## src/rtl/instruction_fetch.sv

```systemverilog
// Instruction fetch front end: holds the PC, issues in-order word reads to instruction
// memory and buffers returned words with their PCs for decode; redirects flush everything.
module instruction_fetch #(
   parameter logic [31:0] RESET_PC = 32'h0000_0000,
   parameter int          DEPTH    = 2
) (
   input  logic        clk,
   input  logic        rst_n,
   output logic        imem_req_valid,
   output logic [31:0] imem_req_addr,
   input  logic        imem_req_ready,
   input  logic        imem_resp_valid,
   input  logic [31:0] imem_resp_data,
   input  logic        redirect,
   input  logic [31:0] redirect_target,
   output logic        instr_valid,
   output logic [31:0] instr,
   output logic [31:0] instr_pc,
   input  logic        instr_ready,
   output logic        fetch_error
);
   localparam int CW = $clog2(DEPTH + 1);
   localparam int PW = $clog2(DEPTH);
   localparam int OW = CW + 2;
   localparam logic [OW-1:0] DEPTH_O = OW'(DEPTH);
   localparam logic [CW-1:0] CNT_ONE = CW'(1);
   localparam logic [PW-1:0] PTR_ONE = PW'(1);

   typedef enum logic {RUN = 1'b0, HALT = 1'b1} state_t;

   state_t        state_q, state_d;
   logic [31:0]   pc_q, pc_d;
   logic [CW-1:0] inflight_q, inflight_d;
   logic [CW-1:0] discard_q, discard_d;
   logic [CW-1:0] count_q, count_d;
   logic [PW-1:0] fifo_wr_q, fifo_wr_d, fifo_rd_q, fifo_rd_d;
   logic [PW-1:0] pcq_wr_q, pcq_wr_d, pcq_rd_q, pcq_rd_d;
   logic          fetch_error_q, fetch_error_d;

   logic [31:0]   fifo_data_q [DEPTH];
   logic [31:0]   fifo_pc_q   [DEPTH];
   logic [31:0]   pcq_q       [DEPTH];

   logic [OW-1:0] occupancy;
   logic          pop, req_fire, resp_keep, flush, fifo_push;

   always_comb begin
      pop       = (count_q != '0) && instr_ready;
      occupancy = OW'(inflight_q) + OW'(discard_q) + OW'(count_q);
      flush     = redirect && (state_q == RUN);
      // A slot freed by this cycle's decode pop can be reused immediately, which is
      // what lets a single-cycle memory sustain one word per cycle.
      imem_req_valid = rst_n && (state_q == RUN) && !redirect &&
                       ((occupancy - OW'(pop)) < DEPTH_O);
      req_fire  = imem_req_valid && imem_req_ready;
      resp_keep = imem_resp_valid && (discard_q == '0);
      fifo_push = rst_n && !flush && resp_keep;

      state_d       = state_q;
      pc_d          = pc_q;
      inflight_d    = inflight_q;
      discard_d     = discard_q;
      count_d       = count_q;
      fifo_wr_d     = fifo_wr_q;
      fifo_rd_d     = fifo_rd_q;
      pcq_wr_d      = pcq_wr_q;
      pcq_rd_d      = pcq_rd_q;
      fetch_error_d = fetch_error_q;

      if (flush) begin
         pc_d       = redirect_target;
         count_d    = '0;
         fifo_wr_d  = '0;
         fifo_rd_d  = '0;
         pcq_wr_d   = '0;
         pcq_rd_d   = '0;
         inflight_d = '0;
         // Every owed response becomes a discard, minus the one dropped right now.
         discard_d  = discard_q + inflight_q - CW'(imem_resp_valid);
         if (redirect_target[1:0] != 2'b00) begin
            state_d       = HALT;
            fetch_error_d = 1'b1;
         end
      end else begin
         if (req_fire) begin
            pc_d     = pc_q + 32'd4;
            pcq_wr_d = pcq_wr_q + PTR_ONE;
         end
         if (imem_resp_valid && (discard_q != '0)) begin
            discard_d = discard_q - CNT_ONE;
         end
         if (resp_keep) begin
            fifo_wr_d = fifo_wr_q + PTR_ONE;
            pcq_rd_d  = pcq_rd_q + PTR_ONE;
         end
         if (pop) begin
            fifo_rd_d = fifo_rd_q + PTR_ONE;
         end
         inflight_d = inflight_q + CW'(req_fire) - CW'(resp_keep);
         count_d    = count_q + CW'(resp_keep) - CW'(pop);
      end
   end

   always_ff @(posedge clk) begin
      if (!rst_n) begin
         state_q       <= RUN;
         pc_q          <= RESET_PC;
         inflight_q    <= '0;
         discard_q     <= '0;
         count_q       <= '0;
         fifo_wr_q     <= '0;
         fifo_rd_q     <= '0;
         pcq_wr_q      <= '0;
         pcq_rd_q      <= '0;
         fetch_error_q <= 1'b0;
      end else begin
         state_q       <= state_d;
         pc_q          <= pc_d;
         inflight_q    <= inflight_d;
         discard_q     <= discard_d;
         count_q       <= count_d;
         fifo_wr_q     <= fifo_wr_d;
         fifo_rd_q     <= fifo_rd_d;
         pcq_wr_q      <= pcq_wr_d;
         pcq_rd_q      <= pcq_rd_d;
         fetch_error_q <= fetch_error_d;
      end
   end

   // Storage arrays carry no reset; the counters decide what is meaningful.
   always_ff @(posedge clk) begin
      if (fifo_push) begin
         fifo_data_q[fifo_wr_q] <= imem_resp_data;
         fifo_pc_q[fifo_wr_q]   <= pcq_q[pcq_rd_q];
      end
      if (req_fire) begin
         pcq_q[pcq_wr_q] <= pc_q;
      end
   end

   assign imem_req_addr = pc_q;
   assign instr_valid   = (count_q != '0);
   assign instr         = instr_valid ? fifo_data_q[fifo_rd_q] : 32'h0;
   assign instr_pc      = instr_valid ? fifo_pc_q[fifo_rd_q] : 32'h0;
   assign fetch_error   = fetch_error_q;

endmodule

```

## config.mk

```make
export PLATFORM = ihp-sg13g2
export DESIGN_NAME = instruction_fetch
export DESIGN_NICKNAME = d
export VERILOG_FILES = /design/src/rtl/instruction_fetch.sv
export SDC_FILE = /design/constraint.sdc
export NUM_CORES = 1
export LEC_CHECK = 0
export BUFFER_PORTS_ARGS = -buffer_cell sg13g2_buf_2
export CAP_MARGIN = 20
export CELL_PAD_IN_SITES_DETAIL_PLACEMENT = 1
export CELL_PAD_IN_SITES_GLOBAL_PLACEMENT = 2
export CORE_ASPECT_RATIO = 2
export CORE_MARGIN = 25
export CORE_UTILIZATION = 40
export DETAILED_ROUTE_END_ITERATION = 8
export GPL_TIMING_DRIVEN = 1
export PLACE_DENSITY_LB_ADDON = 0.1
export SLEW_MARGIN = 40
export SYNTH_ARGS = -nofsm -noshare
export SYNTH_HDL_FRONTEND = slang
export SYNTH_SLANG_ARGS = --single-unit
export TNS_END_PERCENT = 50
```

## constraint.sdc

```tcl
create_clock -name clk -period 1.8 [get_ports clk]
set_clock_uncertainty 0.15 [all_clocks]
set_input_delay 0.09 -clock clk [delete_from_list [all_inputs] [get_ports clk]]
set_output_delay 0.09 -clock clk [all_outputs]
set_load 0.01 [all_outputs]
```

==> results of run 1 <==
-- where the power goes --
part	switching, mW	total (mW)	internal (mW)
Combinational	0.855	1.83	0.972
Clock	1.62	4.97	3.35
Sequential	0.387	9.07	8.69
-- kinds of logic (layout without fill, tap and decap cells) --
kind of cell | Yosys count | after routing | share of synthesized area, %
multiplexers | 131 | 131 | 11.5
XOR/XNOR | 21 | 21 | 1.47
AO/OA/AOI/OAI | 232 | 232 | 10.4
other | 1 | 237 | 0.0351
flip-flops | 237 | 237 | 56.1
AND/OR/NAND/NOR | 381 | 381 | 15.7
buffers and inverters | 107 | 446 | 4.77
-- area by class of cell --
| cell class | instances | area, µm² |
|---|---|---|
| Inverter | 13 | 70.8 |
| Timing Repair Buffer | 391 | 3920 |
| Clock buffer | 42 | 1880 |
| Fill cell | 3260 | 23600 |
| Sequential cell | 237 | 11600 |
| Multi-Input combinational cell | 765 | 8090 |
| Tie cell | 237 | 1720 |
-- cells in the final DEF (no fill, tap or decap) --
cell type,count
sg13g2_dfrbpq_1,237
sg13g2_tiehi,237
sg13g2_buf_2,184
sg13g2_a21oi_1,155
sg13g2_mux2_1,131
sg13g2_buf_1,129
sg13g2_nand2_1,127
sg13g2_nand2b_1,73
sg13g2_dlygate4sd3_1,69
sg13g2_o21ai_1,65
sg13g2_nor2_1,64
sg13g2_buf_16,41
sg13g2_nor2b_1,37
sg13g2_nand3_1,22
sg13g2_nor3_1,17
sg13g2_xnor2_1,16
sg13g2_nand4_1,14
sg13g2_inv_1,13
sg13g2_buf_8,7
sg13g2_a221oi_1,6
sg13g2_and2_1,5
sg13g2_nor3_2,5
sg13g2_xor2_1,5
sg13g2_nor4_1,4
sg13g2_a22oi_1,3
sg13g2_nor4_2,3
sg13g2_or4_1,3
sg13g2_and3_1,3
sg13g2_buf_4,3
sg13g2_nor2_2,2
sg13g2_a21o_2,1
sg13g2_a21oi_2,1
sg13g2_nand2_2,1
sg13g2_or2_1,1
sg13g2_a21o_1,1
-- repair_timing --
item                       4_1_cts  5_1_grt
hold buffers                    69        0
hold endpoints to repair        99        0
setup endpoints to repair        0       29
resized for setup                0        2
-- worst max path at each step --
stage,slack [ns],startpoint,depth (start not counted),endpoint
after global placement,0.12,count_q[1],8,imem_req_addr[6]
after global routing,0.009,imem_req_addr[10],7,imem_req_addr[30]
final,0.05,instr_ready,10,imem_req_addr[6]
after CTS,0.03,instr_ready,10,imem_req_addr[6]
after detailed placement,0.08,count_q[0],8,imem_req_addr[8]
after floorplan,0.22,imem_req_addr[11],8,imem_req_addr[28]
-- layer usage --
layer	vias up	GRT usage (%)	wire (µm)
Metal2	4050	19.8	24900
Metal1	4895	-	-
Metal4	2	0.0892	538
Metal5	-	0	9
Metal3	73	11.5	19400
-- state kept, by name, summed over array words and instances (netlist names), 2 cells and up, named ones only --
register       count
fifo_data_q       64
fifo_pc_q         64
pcq_q             64
imem_req_addr     32
count_q            2
discard_q          2
inflight_q         2
-- through the flow --
step                util (%)  worst slack (ns)  std cells
floorplan                  -             0.219       1346
global placement        47.7             0.121       1574
detailed placement      47.7            0.0834       1574
CTS                     53.6            0.0304       1685
global route            53.6           0.00931       1685
finish                  53.6            0.0550       1685
-- critical path: stages --
cell,delay (ns)
sg13g2_dlygate4sd3_1,0.36
sg13g2_buf_2,0.11
sg13g2_nand2b_1,0.12
sg13g2_a22oi_1,0.21
sg13g2_a21o_2,0.24
sg13g2_buf_1,0.18
sg13g2_buf_1,0.18
sg13g2_nor3_1,0.07
sg13g2_a221oi_1,0.10
sg13g2_nor2_1,0.05
==> reports/qor.yml, run 1 <==
setup-tns-final_ns: 0
ys_ff_latch: 237
post_route_total_power_mw: 15.9
cts-buffers-inserted: 39
number_of_input_and_output_port_buffers_inserted: 168
hold_ws_ns: 0.131
finalCritPeriodShare_pct: 96.9
detailroute.via_count: 9020
areaGrowthSynthToFinish_pct: 31.9
root_buffer: "sg13g2_buf_16"
worstHoldEndpoint: "fifo_pc_q[1][1]"
cap_viol_max_count: 0
num_antenna_cells: 0
grt_start_max_net_pins: 9
worst_skew_pair.late_latency_ns: 0.26
clock_tree.buffer_depth: 3
number_of_global_route_vias_before_repair: 9906
pins_over_their_fanout_limit: 0
timing.final.hold_violations: 0
yosysWarnings: 1
required_ns: 1.78
cts_htree_levels: 3
worst_hold_startpoint: "fifo_pc_q[1][1]"
period_needed_ns: 1.75
tapcell.inserted: 0
rr_worst_depth: 8
detailed_place_hpwl_um: 35400
peakVddDrop_uv: 10100
final-max-slew-violation-count: 0
grt.overflow.total: 0
die_span_x_um: 211
top_ports: 169
finalInstanceArea_um2: 27300
synth_area_um2: 20700
die_h_um: 372
timing.rr.end: "imem_req_addr[6]"
post-synth-top-count-cell: "sg13g2_dfrbpq_1"
power-per-cell-area_nw_per_um2: 582
path_class: "in2reg"
rr_startpoint: "count_q[1]"
initial_antenna_violation_count: 0
critical_path.startpoint_type: "input pin"
drcViolationCount: 0
drtAntennaViolNets: 0
critical_path_arrival_ns: 1.73
clock_sinks: 237
core_area_um2: 50900
post-synth-top-area-cell: "sg13g2_dfrbpq_1"
synth.top_cells.by_count: "sg13g2_dfrbpq_1, sg13g2_a21oi_1, sg13g2_mux2_1"
transition_time_at_the_pin_with_the_least_slew_margin_ns: 0.253
timing.fmax_ghz: 0.573
dpl-instance-area_um2: 24300
top_cell_type_s_share_of_synthesized_area_pct: 56.1
rsz0062_at_grt: "no"
cts.repair_timing.setup_buffer_count: 0
run_status: "completed"
clk_transition_reported_paths_ns: 0.02
ys.flop_type: "sg13g2_dfrbpq_1"
drtPass1Iterations: 4
placement_rows: 84
postRouteWirelength_um: 44900
synth_seq_area_share_pct: 56.1
grt_first_pass_wirelength_um: 69000
min_path_type: "reg2reg"
finalSetupViolCount: 0
share_of_layout_cells_above_drive_strength_1_pct: 14.7
postSynthCellCount: 1110
route.detailed.wl_per_inst_um: 26.6
slew_headroom_pct: 89.9
drt_first_iter_violations: 304
register_to_register_path_setup_slack_ns: 0.13
final_nets: 1754
min_path_cells: 2
critical_path.endpoint_type: "flop"
initial_core_util_pct: 40.6
synth_area_per_cell_um2: 18.6
critPathMaxFanout: 7
gp_routability_congestion: 0.525
floorplan.die_area_um2: 78300
tritoncts: "done"
static-leakage-power_nw: 1520
ys_types: 33
post_synth_main_area_contributors: "sg13g2_dfrbpq_1, sg13g2_mux2_1, sg13g2_a21oi_1, sg13g2_nand2_1, sg13g2_nand2b_1"
total_track_usage_pct: 7.61
detail_route.vias_per_cell: 5.35
No activity file was read; power rests on OpenSTA's default activity.
==> run 2: changes to the inputs <==
REMOVE_ABC_BUFFERS = 1   (was not set)
==> run 2 against run 1 <==
Utilization grew 0.33 points; highest routed layer is now Metal4; sequential power about the same; die area unchanged; critical path type unchanged; final cell count increased by 0.77%; register-to-register slack barely moved; sequential share of layout area decreased by 0.26 points; wire length up 3.4%; first-iteration DRC count down 0.33%; clock power about the same; cell area rose by 0.61%; fmax increased by 2.8%; clock-buffer cell count unchanged.
==> reports/qor.yml, run 2 (same netlist as run 1, synthesis figures left out) <==
run_status: "completed"
layout_common_cells: "sg13g2_dfrbpq_1, sg13g2_tiehi, sg13g2_buf_2"
total_track_usage_pct: 7.88
path_class: "in2reg"
post_route_total_power_mw: 15.9
drcViolationCount: 0
top_ports: 169
post_layout_nonfiller_instances: 1698
floorplan.die_area_um2: 78300
placement_rows: 84
core_area_um2: 50900
tritoncts: "done"
dpl-instance-area_um2: 24400
finalCritPeriodShare_pct: 94.3
pins_over_their_fanout_limit: 0
clock_tree.buffer_depth: 3
drt_first_iter_violations: 303
timing.critical_path.cells: "dlygate4sd3_1, buf_2, nor2b_1, o21ai_1, a21o_2, buf_1, buf_1, mux2_1, a221oi_1, nor2_1"
slew_headroom_pct: 87.1
areaGrowthSynthToFinish_pct: 32.7
drtAntennaViolNets: 0
critPathMaxFanout: 7
detailed_place_hpwl_um: 36800
die_span_x_um: 211
min_path_type: "in2reg"
static-leakage-power_nw: 1500
critical_path.n_buffers_inverters: 4
cpMostUsedCell: "sg13g2_buf_1"
cts_htree_levels: 3
finalInstanceArea_um2: 27500
number_of_input_and_output_port_buffers_inserted: 168
highest_layer: "Metal4"
rsz0062_at_grt: "no"
initial_antenna_violation_count: 0
clk_transition_reported_paths_ns: 0.02
final-max-slew-violation-count: 0
drtPass1Iterations: 6
cpPeakStageDelay_ns: 0.37
detail_route.vias_per_cell: 5.29
clock_sinks: 237
critical_path_arrival_ns: 1.68
root_buffer: "sg13g2_buf_16"
grt_start_max_net_pins: 9
power-per-cell-area_nw_per_um2: 579
die_h_um: 372
grt_first_pass_wirelength_um: 71300
drt-metal2-wl_um: 26000
route.detailed.wl_per_inst_um: 27.3
cpLargestDelayFamily: "buffers and inverters"
timing.final.hold_violations: 0
setup-tns-final_ns: 0
cap_viol_max_count: 0
dr_wl_metal3_um: 19800
share_of_layout_cells_above_drive_strength_1_pct: 15.5
postRouteWirelength_um: 46400
cts-buffers-inserted: 39
required_ns: 1.78
slowest_stage: "sg13g2_dlygate4sd3_1"
period_needed_ns: 1.70
final_nets: 1767
detailroute.via_count: 8990
tapcell.inserted: 0
number_of_global_route_vias_before_repair: 10021
layout_top_registers: "fifo_data_q (64), fifo_pc_q (64), pcq_q (64)"
initial_core_util_pct: 40.6
transition_time_at_the_pin_with_the_least_slew_margin_ns: 0.323
finalCoreUtilization_pct: 53.9
critical_path.startpoint_type: "input pin"
critical_path.endpoint_type: "flop"
routed-wl-metal4_um: 522
timing.fmax_ghz: 0.589
finalSetupViolCount: 0
gp_routability_congestion: 0.542
place.detailed.instances: 1587
peakVddDrop_uv: 6590
grt.overflow.total: 0
worst_skew_pair.late_latency_ns: 0.26
num_antenna_cells: 0
-- run 2: worst paths after layout --
check,start,endpoint,slack [ns],cells past startpoint
max,instr_ready,imem_req_addr[3],0.10,10
min,imem_req_ready,pcq_wr_q,0.1,6
max reg2reg,count_q[1],imem_req_addr[3],0.14,8
min reg2reg,fifo_pc_q[1][31],fifo_pc_q[1][31],0.13,2
-- run 2: what timing repair did --
action	in CTS	in global routing
endpoints found under the setup margin	0	55
hold buffers	68	0
hold endpoints to repair	99	0
resized for setup	0	4
setup buffers	0	1
-- run 2: worst min-delay path, delay by kind of cell --
family / cells / cell delay (ns)
buffers and inverters: 2 / 0.16
AND/OR/NAND/NOR: 2 / 0.08
XOR/XNOR: 1 / 0.08
AO/OA/AOI/OAI: 1 / 0.06
-- run 2: through the flow --
step | hold slack (ns) | worst slack [ns]
floorplan | 0.0271 | -3.37
global placement | 0.121 | 0.137
detailed placement | 0.126 | 0.0826
CTS | 0.0776 | 0.0653
global route | 0.122 | 0.00530
finish | 0.0976 | 0.103
-- run 2: area by class of cell --
type,count,area (µm²)
clock buffer,42,1880
inverter,13,70.8
tie,237,1720
timing repair buffer,404,4080
fill,3323,23400
multi-input combinational,765,8100
sequential,237,11600
-- run 2: report_power, final --
part	internal, mW	switching, mW	total, mW
Combinational	0.985	0.875	1.86
Sequential	8.69	0.384	9.07
Clock	3.35	1.62	4.97
Total	13.0	2.88	15.9
-- run 2: metal layers --
layer	vias to the layer above	GRT usage, %
Metal1	4924	-
Metal2	3999	20.3
Metal3	67	12.1
Metal4	0	0
Metal5	-	0
==> run 3: changes to the inputs <==
CAP_MARGIN = 40   (was 20)
PLACE_DENSITY_LB_ADDON = 0.3   (was 0.1)
clock period = 1.9 ns   (was 1.8 ns; I/O delays follow)
==> run 3 against run 2 <==
Critical path depth fell by 4; die area did not move; combinational power fell by 8%; sequential power fell by 5.1%; sequential share of layout area rose by 0.51 points; setup slack improved by 0.024 ns; final cell count fell by 1.6%; hold slack improved by 0.032 ns; cell area fell by 1.2%; first-iteration DRC count rose by 23%; wire length rose by 0.62%.
==> reports/qor.yml, run 3 (same netlist as run 1, synthesis figures left out) <==
timing.rr.end: "imem_req_addr[31]"
required_ns: 1.88
detailroute.via_count: 9031
grt.overflow.total: 0
dpl-instance-area_um2: 24100
finalCritPeriodShare_pct: 93.3
final-max-slew-violation-count: 0
die_h_um: 372
slew_headroom_pct: 85.8
min_path_type: "reg2reg"
root_buffer: "sg13g2_buf_16"
cap_viol_max_count: 0
gp_routability_congestion: 0.538
finalInstanceArea_um2: 27100
detail_route.vias_per_cell: 5.41
top_ports: 169
worst_skew_pair.late_latency_ns: 0.26
critical_path.n_buffers_inverters: 0
worstHoldEndpoint: "fifo_pc_q[1][3]"
rsz0062_at_grt: "no"
floorplan.die_area_um2: 78300
grt_first_pass_wirelength_um: 71100
static-leakage-power_nw: 1520
cpLargestDelayFamily: "simple AND/OR/NAND/NOR gates"
run_status: "completed"
tritoncts: "done"
layout_top_registers: "fifo_data_q (64), fifo_pc_q (64), pcq_q (64)"
timing.critical_path.cells: "nand3_1, nor3_1, nand2_1, nor4_1, xnor2_1, a21oi_1"
timing.fmax_ghz: 0.564
route.detailed.wl_per_inst_um: 28.0
pins_over_their_fanout_limit: 0
setup-tns-final_ns: 0
share_of_layout_cells_above_drive_strength_1_pct: 14.8
register_to_register_path_setup_slack_ns: 0.13
rr_worst_depth: 6
detailed_place_hpwl_um: 36500
transition_time_at_the_pin_with_the_least_slew_margin_ns: 0.356
placement_rows: 84
slowest_stage: "sg13g2_nor3_1"
hold_ws_ns: 0.129
cts_htree_levels: 3
critical_path.endpoint_type: "flop"
critical_path_arrival_ns: 1.76
layout_common_cells: "sg13g2_dfrbpq_1, sg13g2_tiehi, sg13g2_buf_2"
worst_hold_startpoint: "fifo_pc_q[1][3]"
clk_transition_reported_paths_ns: 0.02
cts-buffers-inserted: 39
areaGrowthSynthToFinish_pct: 31.2
grt_start_max_net_pins: 9
finalSetupViolCount: 0
timing.final.hold_violations: 0
cpPeakStageDelay_ns: 0.31
post_route_total_power_mw: 15.0
number_of_input_and_output_port_buffers_inserted: 168
num_antenna_cells: 0
total_track_usage_pct: 7.88
tapcell.inserted: 0
initial_antenna_violation_count: 0
drtPass1Iterations: 4
core_area_um2: 50900
drcViolationCount: 0
rr_startpoint: "imem_req_addr[22]"
layout.filler_cells: 3307
number_of_global_route_vias_before_repair: 9867
initial_core_util_pct: 40.6
postRouteWirelength_um: 46700
critical_path.startpoint_type: "flop"
path_class: "reg2reg"
cts.repair_timing.setup_buffer_count: 0
min_path_cells: 2
peakVddDrop_uv: 8160
critPathMaxFanout: 6
final_nets: 1739
period_needed_ns: 1.77
finalCoreUtilization_pct: 53.3
drt_first_iter_violations: 373
clock_sinks: 237
clock_tree.buffer_depth: 3
die_span_x_um: 211
drtAntennaViolNets: 0
power-per-cell-area_nw_per_um2: 554
==> run 3: timing repair <==
item                                    CTS  global route
hold endpoints to repair                 99             0
gates resized for setup                   0             1
hold buffers                             68             0
endpoints found under the setup margin    0             4
==> run 3: area by class of cell <==
class	count	area [µm²]	share of cell area, %
sequential	237	11600	42.8
timing repair buffer	376	3770	13.9
clock buffer	42	1880	6.94
multi-input combinational	765	8080	29.8
inverter	13	70.8	0.261
tie	237	1720	6.34
==> run 3: worst register-to-register path, stage delays in order, from the launching register on <==
cell	delay (ns)
sg13g2_dfrbpq_1	0.28
sg13g2_nand3_1	0.21
sg13g2_nor3_1	0.31
sg13g2_nand2_1	0.25
sg13g2_nor4_1	0.23
sg13g2_xnor2_1	0.14
sg13g2_a21oi_1	0.08
==> run 3: routing by layer <==
| metal | GRT usage, % | wire [µm] | share of wire (%) | up-vias |
|---|---|---|---|---|
| Metal1 | - | - | - | 4871 |
| Metal2 | 20.9 | 26600 | 57 | 4076 |
| Metal3 | 11.7 | 19600 | 42 | 84 |
| Metal4 | 0 | 541 | 1.2 | 0 |
| Metal5 | 0 | 0 | 0 | - |
==> run 3: per-stage QoR <==
stage	worst slack, ns	std cells
after floorplan	-3.27	1252
after global routing	0.00611	1670
final	0.127	1670
after global placement	0.147	1560
after detailed placement	0.0929	1560
after CTS	0.0982	1670
==> run 3: how the worst max path moves through the flow <==
stage | end | cells past startpoint | slack, ns | startpoint
6_report | imem_req_addr[31] | 6 | 0.13 | imem_req_addr[22]
5_1_grt | fifo_data_q[0][20] | 9 | 0.006 | rst_n
4_1_cts | imem_req_addr[31] | 6 | 0.1 | imem_req_addr[22]
3_5_place_dp | imem_req_addr[31] | 6 | 0.09 | imem_req_addr[22]
3_3_place_gp | imem_req_addr[31] | 6 | 0.15 | imem_req_addr[22]
2_1_floorplan | fifo_data_q[0][0] | 5 | -3.27 | fetch_error
==> run 3: power by group <==
group          switching [mW]  internal [mW]
logic                   0.815          0.906
registers               0.384           8.23
clock network            1.53           3.18
